**config.mk**
```make
export PLATFORM = ihp-sg13g2
export DESIGN_NAME = i2c_cfg_sequencer
export DESIGN_NICKNAME = d
export VERILOG_FILES = /design/src/rtl/i2c_cfg_sequencer_pkg.sv /design/src/rtl/i2c_cfg_sequencer_rom.sv /design/src/rtl/i2c_cfg_sequencer.sv
export SDC_FILE = /design/constraint.sdc
export NUM_CORES = 1
export LEC_CHECK = 0
export BUFFER_PORTS_ARGS = -buffer_cell sg13g2_buf_2
export CORE_MARGIN = 30
export CORE_UTILIZATION = 55
export CTS_CLUSTER_DIAMETER = 50
export DETAILED_ROUTE_END_ITERATION = 10
export GPL_TIMING_DRIVEN = 0
export PLACE_DENSITY = 0.78
export SYNTH_ARGS = -nofsm -noshare
export SYNTH_HDL_FRONTEND = slang
export SYNTH_SLANG_ARGS = --single-unit
export TNS_END_PERCENT = 5
```
**constraint.sdc**
```tcl
create_clock -name clk_32M -period 1.8 [get_ports clk_32M]
set_input_delay 0.09 -clock clk_32M [delete_from_list [all_inputs] [get_ports clk_32M]]
set_output_delay 0.09 -clock clk_32M [all_outputs]
set_load 0.1 [all_outputs]
```
**src/rtl/i2c_cfg_sequencer_pkg.sv**
```systemverilog
// Purpose: shared opcodes, entry layout and FSM encoding for the I2C config sequencer.
// Latency: n/a (types and constants only).
// Backpressure: n/a.
package i2c_cfg_sequencer_pkg;

  // Table opcodes carried in the address byte of an entry
  localparam logic [7:0] OP_END   = 8'hFE;
  localparam logic [7:0] OP_DELAY = 8'hFF;

  // One table entry: {addr[15:8], data[7:0]}
  typedef struct packed {
    logic [7:0] addr;
    logic [7:0] data;
  } entry_t;

  typedef enum logic [3:0] {
    ST_IDLE,
    ST_PWRUP,
    ST_FETCH,
    ST_ISSUE,
    ST_WAIT_DONE,
    ST_RELEASE,
    ST_DELAY,
    ST_FINISH,
    ST_FAULT
  } state_t;

  // Default bring-up table, entry 0 in the least significant 16 bits:
  // soft reset, wait 5 ms, two config writes, end.
  localparam int DEF_ENTRIES = 16;
  localparam logic [DEF_ENTRIES*16-1:0] DEF_TABLE = {
    {11{16'hFE00}},
    16'hFE00,
    16'h2110,
    16'h2001,
    16'hFF05,
    16'h1A80
  };

endpackage

```
**src/rtl/i2c_cfg_sequencer_rom.sv**
```systemverilog
// Purpose: combinational lookup of one 16-bit table entry by index.
// Latency: 0 cycles (pure combinational).
// Backpressure: none; out-of-range indices read as all-zero.
module i2c_cfg_sequencer_rom
  import i2c_cfg_sequencer_pkg::*;
#(
  parameter int                        NUM_ENTRIES = DEF_ENTRIES,
  parameter logic [NUM_ENTRIES*16-1:0] TABLE       = DEF_TABLE,
  localparam int                       IDX_W       = (NUM_ENTRIES > 1) ? $clog2(NUM_ENTRIES) : 1
) (
  input  logic [IDX_W-1:0] index,
  output entry_t           entry
);

  // Select the entry whose slot matches the index
  always_comb begin
    entry = '0;
    for (int i = 0; i < NUM_ENTRIES; i++) begin
      if (index == IDX_W'(i)) entry = TABLE[i*16 +: 16];
    end
  end

endmodule

```
**src/rtl/i2c_cfg_sequencer.sv**
```systemverilog
// Purpose: walks a register/value table and drives i2c_master enable/reg_addr/data_in.
// Latency: start -> enable high after 2 edges (+ power-up wait); done -> enable low on the sampling edge.
// Backpressure: holds each write until i2c_done high then low; gives up after the timeout.
module i2c_cfg_sequencer
  import i2c_cfg_sequencer_pkg::*;
#(
  parameter int                        NUM_ENTRIES = DEF_ENTRIES,
  parameter int                        MS_CYCLES   = 32000,
  parameter int                        PWRUP_MS    = 10,
  parameter int                        TIMEOUT_MS  = 5,
  parameter logic [NUM_ENTRIES*16-1:0] TABLE       = DEF_TABLE,
  localparam int                       IDX_W       = (NUM_ENTRIES > 1) ? $clog2(NUM_ENTRIES) : 1
) (
  input  logic             clk_32M,
  input  logic             rst_n,
  input  logic             start,
  input  logic             i2c_done,
  output logic             i2c_enable,
  output logic [7:0]       reg_addr,
  output logic [7:0]       data_in,
  output logic             busy,
  output logic             cfg_done,
  output logic             cfg_error,
  output logic [IDX_W-1:0] entry_index
);

  localparam logic [31:0]      MS_LAST  = 32'(MS_CYCLES - 1);
  localparam logic [31:0]      PWR_LAST = 32'(PWRUP_MS - 1);
  localparam logic [31:0]      TO_LAST  = 32'(TIMEOUT_MS * MS_CYCLES - 1);
  localparam logic [IDX_W-1:0] IDX_LAST = IDX_W'(NUM_ENTRIES - 1);

  state_t      state_q, state_d;
  entry_t      entry;
  logic [31:0] presc_q, ms_q, to_q;
  logic        idx_adv, tick, at_last, timed, to_hit;

  i2c_cfg_sequencer_rom #(
    .NUM_ENTRIES (NUM_ENTRIES),
    .TABLE       (TABLE)
  ) u_rom (
    .index (entry_index),
    .entry (entry)
  );

  assign tick    = (presc_q == MS_LAST);
  assign at_last = (entry_index == IDX_LAST);
  assign timed   = state_q inside {ST_PWRUP, ST_DELAY, ST_WAIT_DONE, ST_RELEASE};
  assign to_hit  = (to_q == TO_LAST);

  // Next-state decode; idx_adv marks the cycle an entry is retired
  always_comb begin
    state_d = state_q;
    idx_adv = 1'b0;
    unique case (state_q)
      ST_IDLE: begin
        if (start) state_d = (PWRUP_MS == 0) ? ST_FETCH : ST_PWRUP;
      end
      ST_PWRUP: begin
        if (tick && ms_q == PWR_LAST) state_d = ST_FETCH;
      end
      ST_FETCH: begin
        if (entry.addr == OP_END) begin
          state_d = ST_FINISH;
        end else if (entry.addr == OP_DELAY) begin
          // A zero-length delay retires straight from FETCH
          if (entry.data == 8'd0) begin
            idx_adv = 1'b1;
            state_d = at_last ? ST_FINISH : ST_FETCH;
          end else begin
            state_d = ST_DELAY;
          end
        end else begin
          state_d = ST_ISSUE;
        end
      end
      ST_ISSUE: state_d = ST_WAIT_DONE;
      ST_WAIT_DONE: begin
        if (i2c_done)    state_d = ST_RELEASE;
        else if (to_hit) state_d = ST_FAULT;
      end
      ST_RELEASE: begin
        if (!i2c_done) begin
          idx_adv = 1'b1;
          state_d = at_last ? ST_FINISH : ST_FETCH;
        end else if (to_hit) begin
          state_d = ST_FAULT;
        end
      end
      ST_DELAY: begin
        if (tick && ms_q == ({24'd0, entry.data} - 32'd1)) begin
          idx_adv = 1'b1;
          state_d = at_last ? ST_FINISH : ST_FETCH;
        end
      end
      ST_FINISH: state_d = ST_IDLE;
      ST_FAULT:  state_d = ST_IDLE;
      default:   state_d = ST_IDLE;
    endcase
  end

  // State register
  always_ff @(posedge clk_32M or negedge rst_n) begin
    if (!rst_n) state_q <= ST_IDLE;
    else        state_q <= state_d;
  end

  // ms prescaler and ms counter: run only in timed states, restart on every state change
  always_ff @(posedge clk_32M or negedge rst_n) begin
    if (!rst_n) begin
      presc_q <= '0;
      ms_q    <= '0;
    end else if (!timed || state_d != state_q) begin
      presc_q <= '0;
      ms_q    <= '0;
    end else if (tick) begin
      presc_q <= '0;
      ms_q    <= ms_q + 32'd1;
    end else begin
      presc_q <= presc_q + 32'd1;
    end
  end

  // Per-entry timeout: zeroed as a write is issued, spans ISSUE through RELEASE
  always_ff @(posedge clk_32M or negedge rst_n) begin
    if (!rst_n)                                                  to_q <= '0;
    else if (state_q == ST_FETCH)                                to_q <= '0;
    else if (state_q inside {ST_ISSUE, ST_WAIT_DONE, ST_RELEASE}) to_q <= to_q + 32'd1;
  end

  // Registered outputs; enable follows the next state so it drops on the done-sampling edge
  always_ff @(posedge clk_32M or negedge rst_n) begin
    if (!rst_n) begin
      i2c_enable  <= 1'b0;
      reg_addr    <= 8'h00;
      data_in     <= 8'h00;
      busy        <= 1'b0;
      cfg_done    <= 1'b0;
      cfg_error   <= 1'b0;
      entry_index <= '0;
    end else begin
      i2c_enable <= (state_d == ST_WAIT_DONE);
      if (state_q == ST_IDLE && start) begin
        busy        <= 1'b1;
        cfg_done    <= 1'b0;
        cfg_error   <= 1'b0;
        entry_index <= '0;
      end else if (idx_adv && !at_last) begin
        entry_index <= entry_index + IDX_W'(1);
      end
      if (state_q == ST_FETCH && state_d == ST_ISSUE) begin
        reg_addr <= entry.addr;
        data_in  <= entry.data;
      end
      if (state_d == ST_FINISH) begin
        cfg_done <= 1'b1;
        busy     <= 1'b0;
      end
      if (state_d == ST_FAULT) begin
        cfg_error <= 1'b1;
        busy      <= 1'b0;
      end
    end
  end

endmodule
```
==> results of run 1 <==
## cells in the mapped netlist, drive strengths merged
cell	number	area share, %
dfrbpq	116	50
nor2	114	7.4
xor2	53	6.8
nand2	50	3.2
buf	49	3.7
nand3	42	3.4
xnor2	36	4.6
nand4	29	2.8
nor3	29	2.5
nor4	26	3.0
inv	25	1.2
and2	15	1.2
and4	14	1.8
a21oi	13	1.0
o21ai	11	0.88
nor2b	10	0.80
and3	9	1.0
mux2	7	1.1
a221oi	6	0.77
nand2b	6	0.48
or2	6	0.48
or4	6	0.77
nand3b	4	0.45
or3	3	0.34
a21o	1	0.11
a22oi	1	0.096
tielo	1	0.064
## layer usage
metal | track usage [%] | share of wire [%]
Metal3 | 10.2 | 39
Metal4 | 0.158 | 6.2
Metal5 | 0 | 0.061
Metal2 | 18.6 | 54
## cells by family after synthesis
logic type                after synthesis  share of synthesized area [%]
AOI/OAI and AO/OA                      32                           2.90
xor gates and xnor gates               89                           11.4
buffers and inverters                  74                           4.88
DFF                                   116                           50.1
muxes                                   7                           1.12
other                                   1                         0.0640
and+or+nand+nor                       363                           29.5
## sequential cells by signal (all words and copies together), names as in the netlist
signal       flops
state_q          4
reg_addr         4
busy             1
data_in          4
presc_q         32
cfg_error        1
ms_q            32
cfg_done         1
to_q            32
i2c_enable       1
entry_index      4
## worst reg2reg max path, delay by kind of cell, from the launching register on
family	cells	stage delay, ns
AO/OA/AOI/OAI	1	0.11
buffers and inverters	5	0.50
flip-flops	1	0.22
AND/OR/NAND/NOR	7	1.06
## per-stage QoR
step                      std cells  cell area [µm²]  utilization (%)  setup slack [ns]
after detailed placement        743            11800             59.1            -0.370
after floorplan                 685            11400                -           -0.0540
final                           854            14700             73.5            -0.184
after global routing            854            14700             73.5            -0.332
after CTS                       835            13800             69.1           -0.0186
after global placement          708            11600             57.8           -0.0720
## final cells by class
cell class | count | area [µm²] | area share (%)
multi-input combinational | 491 | 5460 | 37.1
sequential | 116 | 5720 | 38.9
buffer | 39 | 553 | 3.76
inverter | 25 | 136 | 0.925
clock buffer | 49 | 1500 | 10.2
timing repair buffer | 118 | 1250 | 8.49
tie | 4 | 29.0 | 0.197
clock inverter | 12 | 65.3 | 0.444
## power by group
part           switching [mW]  internal [mW]
clock network            1.07           2.65
logic                   0.272          0.240
registers              0.0278           3.56
total                    1.37           6.45
## what timing repair did
item / CTS / global route
setup buffers: 38 / 27
pin swaps: 31 / 65
gates resized for setup: 44 / 110
setup endpoints to repair: 83 / 85
## path summary, 6_finish.rpt
kind,start,end,slack (ns),cells past startpoint
max,presc_q[16]$_DFF_PN0_,ms_q[0]$_DFFE_PN0P_,-0.18,13
min,start,entry_index[3]$_DFFE_PN0P_,0.09,3
max reg2reg,presc_q[16]$_DFF_PN0_,ms_q[0]$_DFFE_PN0P_,-0.18,13
min reg2reg,data_in[2]$_DFFE_PN0P_,data_in[2]$_DFFE_PN0P_,0.29,1
max in group asynchronous,rst_n,to_q[1]$_DFFE_PN0P_,1.14,4
min in group asynchronous,rst_n,reg_addr[6]$_DFFE_PN0P_,0.25,3
==> reports/results.txt, run 1 <==
In the layout the commonest cells are dfrbpq_1, buf_1, nor2_1, xor2_1, nor2_2. The number of hold violations in the final report came out at 0. The floorplan step defined a die boundary enclosing 0.0414 mm². Compared with the post-synthesis result, the final layout area differs by 29.7%. The tools report the count of maximum capacitance violations as 0. For the maximum number of pins on one net before global-route repair, the log shows 17.

The number of global-route vias before repair was 5458; the total chip power was 7.82 mW. The logs give 0 for the hold buffer count at CTS and 35.2 mm for the global-route wire length before repair. The run gives 848 as the final net count.

Worst-path cell with the longest stage delay: or4_1. In this run the cell area of the synthesized design comes to 0.0113 mm². The clock drives 116 sinks. The smallest setup slack after layout was -0.184 ns. The total length of routed Metal4 wires is 1.55 mm.

The critical path buffer and inverter count came out at 5. For this design the ratio of total power to cell area is 532 mW/mm². Setup violations remaining at the end of the flow were counted as 75.

Counting distinct cell types in the post-synthesis netlist gives 33. The clock tree synthesis step divided the H-tree into 5 levels. Final total negative setup slack: -10.08 ns.

The count of warnings emitted by yosys is 1, and the total number of vias is 5836. For the data arrival time at the worst-slack endpoint, the log shows 2.23 ns. Synthesis inferred 116 register bits. The half-perimeter wire length of the detailed placement result was 14.4 mm; the headroom to the max-slew limit was 87.4%. In this run the horizontal extent of the chip is 204 µm. The leakage power of the design came out at 474 nW.

The flow inserted 0 tap cells. The clock insertion delay at the later pin of the skew report came out at 0.36 ns. TritonCTS built the clock tree. Metal3 wire length: 9.71 mm. For the final database, setup skew stands at 0.00728 ns. The actual transition at the worst max-transition pin is 0.317 ns.

In this run the clock root is driven by a buf_8. Port buffering added 23 buffers. For this design the top-level I/O count stands at 28. The initialized floorplan defines 37 standard-cell rows. The logs give 0.0200 mm² for the area of the core and 0.504 GHz for the maximum clock frequency. Dividing the detail-routed wire length by the instance count gives 29.0 µm. The minimum clock period is 1.98 ns. The leading cell type in the layout, fill and taps excluded is dfrbpq_1.

STA puts the critical path data required time at 2.04 ns. The final critical path takes up 110% of the cycle. In this run the remaining antenna-violating nets after routing total 0.

The total routed wire length on the Metal2 layer came out at 13.5 mm. The average footprint of a synthesized cell is 16.6 µm². Walking the worst path, the cells encountered are nor4_2 -> nand3_1 -> or4_1 -> or4_1 -> o21ai_1 -> buf_1 -> nand3_1 -> nand3b_1 -> buf_2 -> buf_16 -> buf_16 -> buf_1 -> nor2_1. Global routing used 7.00% of the available tracks.

The floorplan step set the die height to 204 µm. The detailed router finished its first iteration with 492 violations. The total CTS buffers was 49; the maximum count of clock buffers along a single path was 3.

The post-route netlist has 25.3% of its cells at a drive strength greater than 1. The flow ran to the end, but the final reports show violations. The average vias per placed instance came out at 6.83. For this run, the register share of the synthesized area comes to 50.1%. In this run the worst path has a maximum fanout of 7. The run gives 1 as the max-fanout violation count. The highest cell delay on the worst timing path was 0.29 ns; the final count of pins violating max slew was 0. The run gives 0 as the diode insertion count for antenna repair. Setup repair after global routing could not meet its margin everywhere. The tightest hold path in the finished design has a slack of 0.0864 ns. The gate count of the mapped netlist is 682, and the total wire length after detailed routing is 24.8 mm. Clock-pin slew on the worst setup and hold paths: 0.02 ns. STA classifies the critical path startpoint as a flip-flop. The path class of the tightest hold or removal check is in2reg.

Across the VDD grid, the largest voltage drop is 12000 µV. The congestion estimate from routability-driven global placement came to 0.514. Before antenna repair, the detailed router went through 4 iterations. The type of element capturing the critical path is a flip-flop. For this run, design rule violations remaining after detail routing come to 0.

After filler insertion, the fill cell instance count of the layout stands at 739. Among cell families on the critical path, the largest total delay comes from simple AND/OR/NAND/NOR gates. The initial antenna violation count was 0. The worst setup path is of the reg2reg kind.

The checks that failed: max-fanout violations, negative setup slack. After global routing the overflow that remains totals 0. The effective utilization at floorplan is 56.7%.
Power figures use the tool's default switching activity.
==> run 2: changes to the inputs <==
--- a/config.mk
+++ b/config.mk
@@ -7,11 +7,11 @@
 export LEC_CHECK = 0
 export BUFFER_PORTS_ARGS = -buffer_cell sg13g2_buf_2
 export CORE_MARGIN = 30
-export CORE_UTILIZATION = 55
+export CORE_UTILIZATION = 50
 export CTS_CLUSTER_DIAMETER = 50
 export DETAILED_ROUTE_END_ITERATION = 10
 export GPL_TIMING_DRIVEN = 0
-export PLACE_DENSITY = 0.78
+export PLACE_DENSITY = 0.72
 export SYNTH_ARGS = -nofsm -noshare
 export SYNTH_HDL_FRONTEND = slang
 export SYNTH_SLANG_ARGS = --single-unit
==> reports/results.txt, run 2 (synthesis results as in run 1) <==
The logs give 66 (-12%) for the final number of setup-violating endpoints and 0 (unchanged) for the hold buffer count at CTS. In the layout the commonest cells are dfrbpq_1, buf_1, nor2_1, xor2_1, nand2_1. For the number of DRC violations after detailed-routing iteration 0, the log shows 342 (-30%). The worst setup path is captured at a flip-flop.

The final reports fail on max-fanout violations, negative setup slack. The final net count is 837 (-1.3%). The signal on the critical path passes through buf_8 -> nor4_2 -> buf_1 -> nand4_1 -> buf_1 -> nor4_2 -> nand2_1 -> a21oi_2 -> a21oi_2 -> nand3b_1 -> buf_4 -> buf_16 -> buf_16 -> buf_16 -> nor2_2. The average vias per placed instance was 6.39 (-6.5%); the minimum clock period was 1.90 ns (-0.0824 ns). Global-route wire length before repair: 33.3 mm (-5.4%).

The number of nets with antenna violations after routing was 0 (unchanged); the ratio of cells with drive above 1 in the final layout was 22.0% (-3.3 points). The cell family contributing the most delay on the critical path is simple AND/OR/NAND/NOR gates. The core utilization of the finished layout was 65.1% (-8.4 points); the count of maximum capacitance violations was 0 (unchanged). Routability congestion estimate from global placement: 0.513 (-0.21%). The die area is 0.0443 mm² (+7.0%). Total CTS buffers: 49 (unchanged). The run gives 0 (unchanged) as the initial antenna violation count.

The highest cell delay on the worst timing path is 0.19 ns (-0.10 ns). Final cycle utilization of the critical path: 106% (-4.6 points). The maximum number of pins on one net before global-route repair was 17 (unchanged); the area overhead of the layout relative to synthesis was 27.2%. The run gives 0 (unchanged) as the final count of pins violating max slew. Number of hold violations in the final report: 0 (unchanged). The logs give -4.21 ns (+5.87 ns) for the final total negative setup slack and 39 (+5.4%) for the cell row count. Top layer reached by signal wires: Metal5.

The maximum count of clock buffers along a single path is 3 (unchanged), and the total congestion overflow after global routing is 0 (unchanged). The area of the core is 0.0221 mm² (+11%), and the post-route standard cell area excluding fillers is 0.0144 mm² (-1.9%). The total placed instance area was 0.0118 mm² (-0.12%). The headroom to the max-slew limit was 86.1% (-1.2 points); the effective utilization at floorplan was 51.2% (-5.5 points). The run gives 8.79 mm (-9.5%) as the Metal3 wire length. The smallest setup slack after layout came out at -0.102 ns (+0.0824 ns). The run gives 2.14 ns (-0.09 ns) as the data arrival time at the worst-slack endpoint.

The multi-input logic area was 0.00536 mm² (-1.8%). The tools report the total length of routed Metal4 wires as 946 µm (-39%). The leading cell type in the layout, fill and taps excluded was dfrbpq_1.

For the overall routing resource usage, the log shows 6.14% (-0.86 points). TritonCTS built the clock tree. In this design, the critical path's most frequently occurring cell is buf_16.

The logs give 116 (unchanged) for the CTS sink count and 605 nW (+28%) for the leakage power of the design. The run gives 0 (unchanged) as the number of remaining DRC errors. The power per standard cell area works out to 538 mW/mm² (+1.2%). The total wire length after detailed routing was 21.4 mm (-14%); the die width was 211 µm (+3.4%).

The critical path depth in cells was 15 (+2); the worst clock skew on the final layout was 0.00639 ns (-0.000894 ns). The largest registers in the layout are ms_q x32, presc_q x32, to_q x32. The logs give 11.6 mm (-14%) for the total routed wire length on the Metal2 layer and 0.00570 mm² (-0.35%) for the sequential standard cell area. The maximum fanout along the worst path works out to 8 (+1). Setup repair after global routing could not meet its margin everywhere. The run gives 0 (unchanged) as the diode insertion count for antenna repair.

The required time of the worst setup path came out at 2.04 ns (about the same). Clock insertion delay at the later pin of the skew report: 0.36 ns (about the same). The tools report the number of global-route vias before repair as 5272 (-3.4%). The run finished, with violations left. Maximum clock frequency: 0.526 GHz (+4.3%). The run gives 14.1 mm (-1.9%) as the half-perimeter wire length of the detailed placement result. Number of optimization iterations in the first detailed-route pass: 4 (unchanged).

The number of port buffers works out to 23 (unchanged). The y dimension of the die is 211 µm (+3.4%), and the average routed wire per standard cell is 25.3 µm (-13%). The critical path in this run is classified as reg2reg. The logs give 1 (unchanged) for the max-fanout violation count and 0.126 ns (+0.0397 ns) for the tightest hold margin. The length in cells of the worst reg-to-reg path came out at 15 (+2). Worst hold-check path type: in2async. The critical path buffer and inverter count is 7 (+2).

The tools report the master cell of the clock root buffer as buf_8. The logs give 5394 (-7.6%) for the total number of vias and 28 (unchanged) for the I/O pin count. The actual transition at the worst max-transition pin works out to 0.348 ns (+0.0313 ns). The tap cell instance count was 0 (unchanged); the maximum vdd drop was 7460 µV (-38%). The clock-pin slew on the worst setup and hold paths was 0.02 ns (about the same); the number of inserted filler cells in the final layout was 1003 (+36%).

For this design, the slowest cell found on the critical path is nand4_1. The number of levels the H-tree was split into came out at 5 (unchanged). The worst setup path is launched from a flip-flop.
## run 2: cell types whose count changed in the layout (fill, tap and decap cells not counted), sizes merged
cell	delta
buf	-10
## run 2: path summary, 6_finish.rpt
check / startpoint / to / slack (ns)
setup reg to reg: presc_q[17]$_DFF_PN0_ / ms_q[22]$_DFFE_PN0P_ / -0.10
hold / removal: rst_n / state_q[2]$_DFF_PN0_ / 0.13
hold reg to reg: data_in[2]$_DFFE_PN0P_ / data_in[2]$_DFFE_PN0P_ / 0.27
setup / recovery: presc_q[17]$_DFF_PN0_ / ms_q[22]$_DFFE_PN0P_ / -0.10
max in group asynchronous: rst_n / busy$_DFFE_PN0P_ / 1.00
min in group clk_32M: start / entry_index[3]$_DFFE_PN0P_ / 0.13
## run 2: layout make-up
type / instances / share of cell area, %
flip-flops and latches: 116 / 39.5
multi-input cells: 491 / 37.2
clock buffers: 50 / 10.5
repair buffers: 101 / 7.43
plain buffers: 45 / 3.84
inverters: 25 / 0.944
clock inverters: 12 / 0.453
tie cells: 4 / 0.201
## run 2: where the power goes
group / switching [mW] / internal [mW]
registers: 0.0272 / 3.56
clock network: 1.04 / 2.65
logic: 0.252 / 0.225
## run 2: stage by stage
step,instances,total power [mW],worst slack (ns)
3_3_place_gp,708,3.89,-0.0905
2_1_floorplan,685,3.81,-0.0540
6_report,844,7.76,-0.102
5_1_grt,844,7.96,-0.221
4_1_cts,832,7.66,-0.0391
3_5_place_dp,741,3.91,-0.355
## run 2: routing by layer
| metal | GRT usage, % | up-vias |
|---|---|---|
| Metal4 | 0.176 | 2 |
| Metal3 | 9.29 | 168 |
| Metal5 | 0 | - |
| Metal1 | - | 2721 |
| Metal2 | 15.8 | 2503 |
## run 2: repair_timing
item / CTS / global route
pin swaps: 27 / 61
endpoints found under the setup margin: 80 / 82
gates resized for setup: 38 / 79
setup buffers: 32 / 17
==> run 3: changes to the inputs <==
--- a/config.mk
+++ b/config.mk
@@ -11,7 +11,7 @@
 export CTS_CLUSTER_DIAMETER = 50
 export DETAILED_ROUTE_END_ITERATION = 10
 export GPL_TIMING_DRIVEN = 0
-export PLACE_DENSITY = 0.72
+export PLACE_DENSITY = 0.68
 export SYNTH_ARGS = -nofsm -noshare
 export SYNTH_HDL_FRONTEND = slang
 export SYNTH_SLANG_ARGS = --single-unit
==> reports/results.txt, run 3 (synthesis results as in run 1) <==
The run finished, with violations left. The checks that failed: max-fanout violations, negative setup slack. The logs give -2.74 ns (+1.47 ns) for the final total negative setup slack and 39 (unchanged) for the cell row count.

For the CTS sink count, the log shows 116 (unchanged). The I/O pin count is 28 (unchanged). The class of the most critical setup path was reg2reg. The end of the worst register-to-register path is data_in[0]$_DFFE_PN0P_. The largest registers in the layout are ms_q x32, presc_q x32, to_q x32.

For the total length of routed Metal4 wires, the log shows 750 µm (-21%). Max-fanout violation count: 1 (unchanged). For the Metal3 wire length, the log shows 8.73 mm (-0.74%). The worst hold path terminates at entry_index[3]$_DFFE_PN0P_.

The tools report the number of levels the H-tree was split into as 5 (unchanged). In the layout the commonest cells are nor2_1, dfrbpq_1, buf_1, xor2_1, buf_8. The tap cell instance count was 0 (unchanged).

The tools report the area of the core as 0.0221 mm² (unchanged). For the diode insertion count for antenna repair, the log shows 0 (unchanged). The master cell of the clock root buffer is buf_8. The total congestion overflow after global routing is 0 (unchanged), and the half-perimeter wire length of the detailed placement result is 14.1 mm (+0.30%). For the number of optimization iterations in the first detailed-route pass, the log shows 4 (unchanged).

STA classifies the critical path endpoint as a flip-flop. The maximum count of clock buffers along a single path came out at 3 (unchanged). The tightest min-delay check is of the in2reg type. The minimum clock period was 1.88 ns (-0.0237 ns); the actual transition at the worst max-transition pin was 0.314 ns (-0.0334 ns). The ratio of cells with drive above 1 in the final layout was 17.2% (-4.9 points). The average routed wire per standard cell is 24.3 µm (-4.1%), and the average vias per placed instance is 6.23 (-2.5%). The worst-path cell with the longest stage delay was or4_1.

The logs give 5185 (-3.9%) for the total number of vias and 0.36 ns (about the same) for the clock insertion delay at the later pin of the skew report. The required time of the worst setup path is 2.04 ns (about the same), and the leakage power of the design is 610 nW (+0.73%). The data arrival time at the worst-slack endpoint was 2.12 ns (-0.02 ns).

The highest cell delay on the worst timing path works out to 0.24 ns (+0.05 ns). The critical path buffer and inverter count works out to 3 (-4). The tools report the hold path startpoint as start. The run gives 0.0443 mm² (unchanged) as the die area. The critical path depth in cells works out to 11 (-4). The number of port buffers works out to 23 (unchanged). On the critical path the largest part of the delay comes from simple AND/OR/NAND/NOR gates. The startpoint of the most critical register-to-register path is presc_q[17]$_DFF_PN0_. The overall routing resource usage is 6.00% (-0.14 points). The run gives 87.5% (+1.3 points) as the headroom to the max-slew limit. The tools report the number of inserted filler cells in the final layout as 1057 (+5.4%).

The maximum fanout along the worst path is 8 (unchanged). The hold buffer count at CTS is 0 (unchanged), and the total CTS buffers is 49 (unchanged). The number of DRC violations after detailed-routing iteration 0 came out at 295 (-14%). The number of hold violations in the final report was 0 (unchanged); the maximum number of pins on one net before global-route repair was 17 (unchanged).

The number of global-route vias before repair is 5349 (+1.5%). Setup repair after global routing could not meet its margin everywhere. Total wire length after detailed routing: 20.2 mm (-5.4%). The count of maximum capacitance violations is 0 (unchanged).

The y dimension of the die was 211 µm (unchanged); the total routed wire length on the Metal2 layer was 10.7 mm (-7.8%). For the effective utilization at floorplan, the log shows 51.2% (unchanged). The number of nets with antenna violations after routing was 0 (unchanged); the power per standard cell area was 542 mW/mm² (+0.84%). The die width was 211 µm (unchanged); the cell depth of the worst min-delay path was 4. The routability congestion estimate from global placement was 0.507 (-1.1%); the final cycle utilization of the critical path was 104% (-1.3 points). The worst clock skew on the final layout was 0.00759 ns (+0.00120 ns). The clock-pin slew on the worst setup and hold paths was 0.02 ns (about the same); the area overhead of the layout relative to synthesis was 24.8%. The maximum clock frequency is 0.532 GHz (+1.3%), and the setup slack of the most critical reg-to-reg path is -0.08 ns (+0.02 ns). TritonCTS built the clock tree.

The tools report the kind of start point of the critical path as a flip-flop. Leading cell type in the layout, fill and taps excluded: nor2_1. Global-route wire length before repair: 32.7 mm (-1.8%). The tools report the worst slack after detailed placement as -0.407 ns (-0.0525 ns). The final count of pins violating max slew is 0 (unchanged). Walking the worst path, the cells encountered are buf_8 -> nor4_2 -> nand3_1 -> buf_1 -> or4_1 -> or4_1 -> o21ai_1 -> nand3_1 -> nand3b_1 -> buf_4 -> mux2_1.

The smallest setup slack after layout is -0.0782 ns (+0.0237 ns). The run gives 0 (unchanged) as the initial antenna violation count. The maximum vdd drop was 11500 µV (+54%); the final number of setup-violating endpoints was 59 (-11%). Length in cells of the worst reg-to-reg path: 11 (-4). The logs give 826 (-1.3%) for the final net count and 0 (unchanged) for the number of remaining DRC errors.
run 3: tightest hold or removal path: stages:
cell and delay, ns:
buf_2 0.06, and3_1 0.07, buf_1 0.14, a21oi_1 0.06
run 3: layout make-up:
type | instances | area, µm² | share of cell area (%)
sequential | 116 | 5690 | 40.2
multi-input combinational | 491 | 5230 | 37.0
clock buffer | 49 | 1500 | 10.6
timing repair buffer | 92 | 1010 | 7.12
buffer | 43 | 483 | 3.41
inverter | 25 | 136 | 0.962
clock inverter | 12 | 65.3 | 0.462
tie | 4 | 29.0 | 0.205
run 3: worst max-delay path by stage:
stage / slack, ns / start / end
after floorplan: -0.05 / entry_index[0]$_DFFE_PN0P_ / entry_index[2]$_DFFE_PN0P_
after global placement: -0.1 / presc_q[0]$_DFF_PN0_ / presc_q[1]$_DFF_PN0_
after detailed placement: -0.41 / ms_q[17]$_DFFE_PN0P_ / presc_q[26]$_DFF_PN0_
after CTS: -0.006 / ms_q[17]$_DFFE_PN0P_ / ms_q[6]$_DFFE_PN0P_
after global routing: -0.17 / presc_q[17]$_DFF_PN0_ / data_in[0]$_DFFE_PN0P_
final: -0.08 / presc_q[17]$_DFF_PN0_ / data_in[0]$_DFFE_PN0P_
run 3: through the flow:
stage / cell area (µm²) / hold WS [ns] / instances / utilization, % / power (mW)
6_report: 14200 / 0.126 / 832 / 63.9 / 7.68
2_1_floorplan: 11400 / 0.187 / 685 / - / 3.81
3_3_place_gp: 11600 / 0.264 / 708 / 52.2 / 3.89
5_1_grt: 14200 / 0.133 / 832 / 63.9 / 7.89
3_5_place_dp: 11800 / 0.268 / 743 / 53.4 / 3.92
4_1_cts: 13800 / 0.102 / 828 / 62.4 / 7.65
run 3: timing repair:
action / CTS / global route
pin swaps: 24 / 21
gates resized for setup: 41 / 35
setup buffers: 28 / 9
setup endpoints to repair: 82 / 87
run 3: layer usage:
| layer | vias up | global-route usage, % | share of wire [%] |
|---|---|---|---|
| Metal1 | 2690 | - | - |
| Metal4 | 4 | 0.0293 | 3.7 |
| Metal5 | - | 0 | 0.12 |
| Metal3 | 118 | 9.75 | 43 |
| Metal2 | 2373 | 14.7 | 53 |
run 3: power breakdown:
part	total, mW	internal, mW	switching, mW
clock	3.66	2.65	1.01
sequential	3.58	3.56	0.0262
combinational	0.431	0.201	0.230
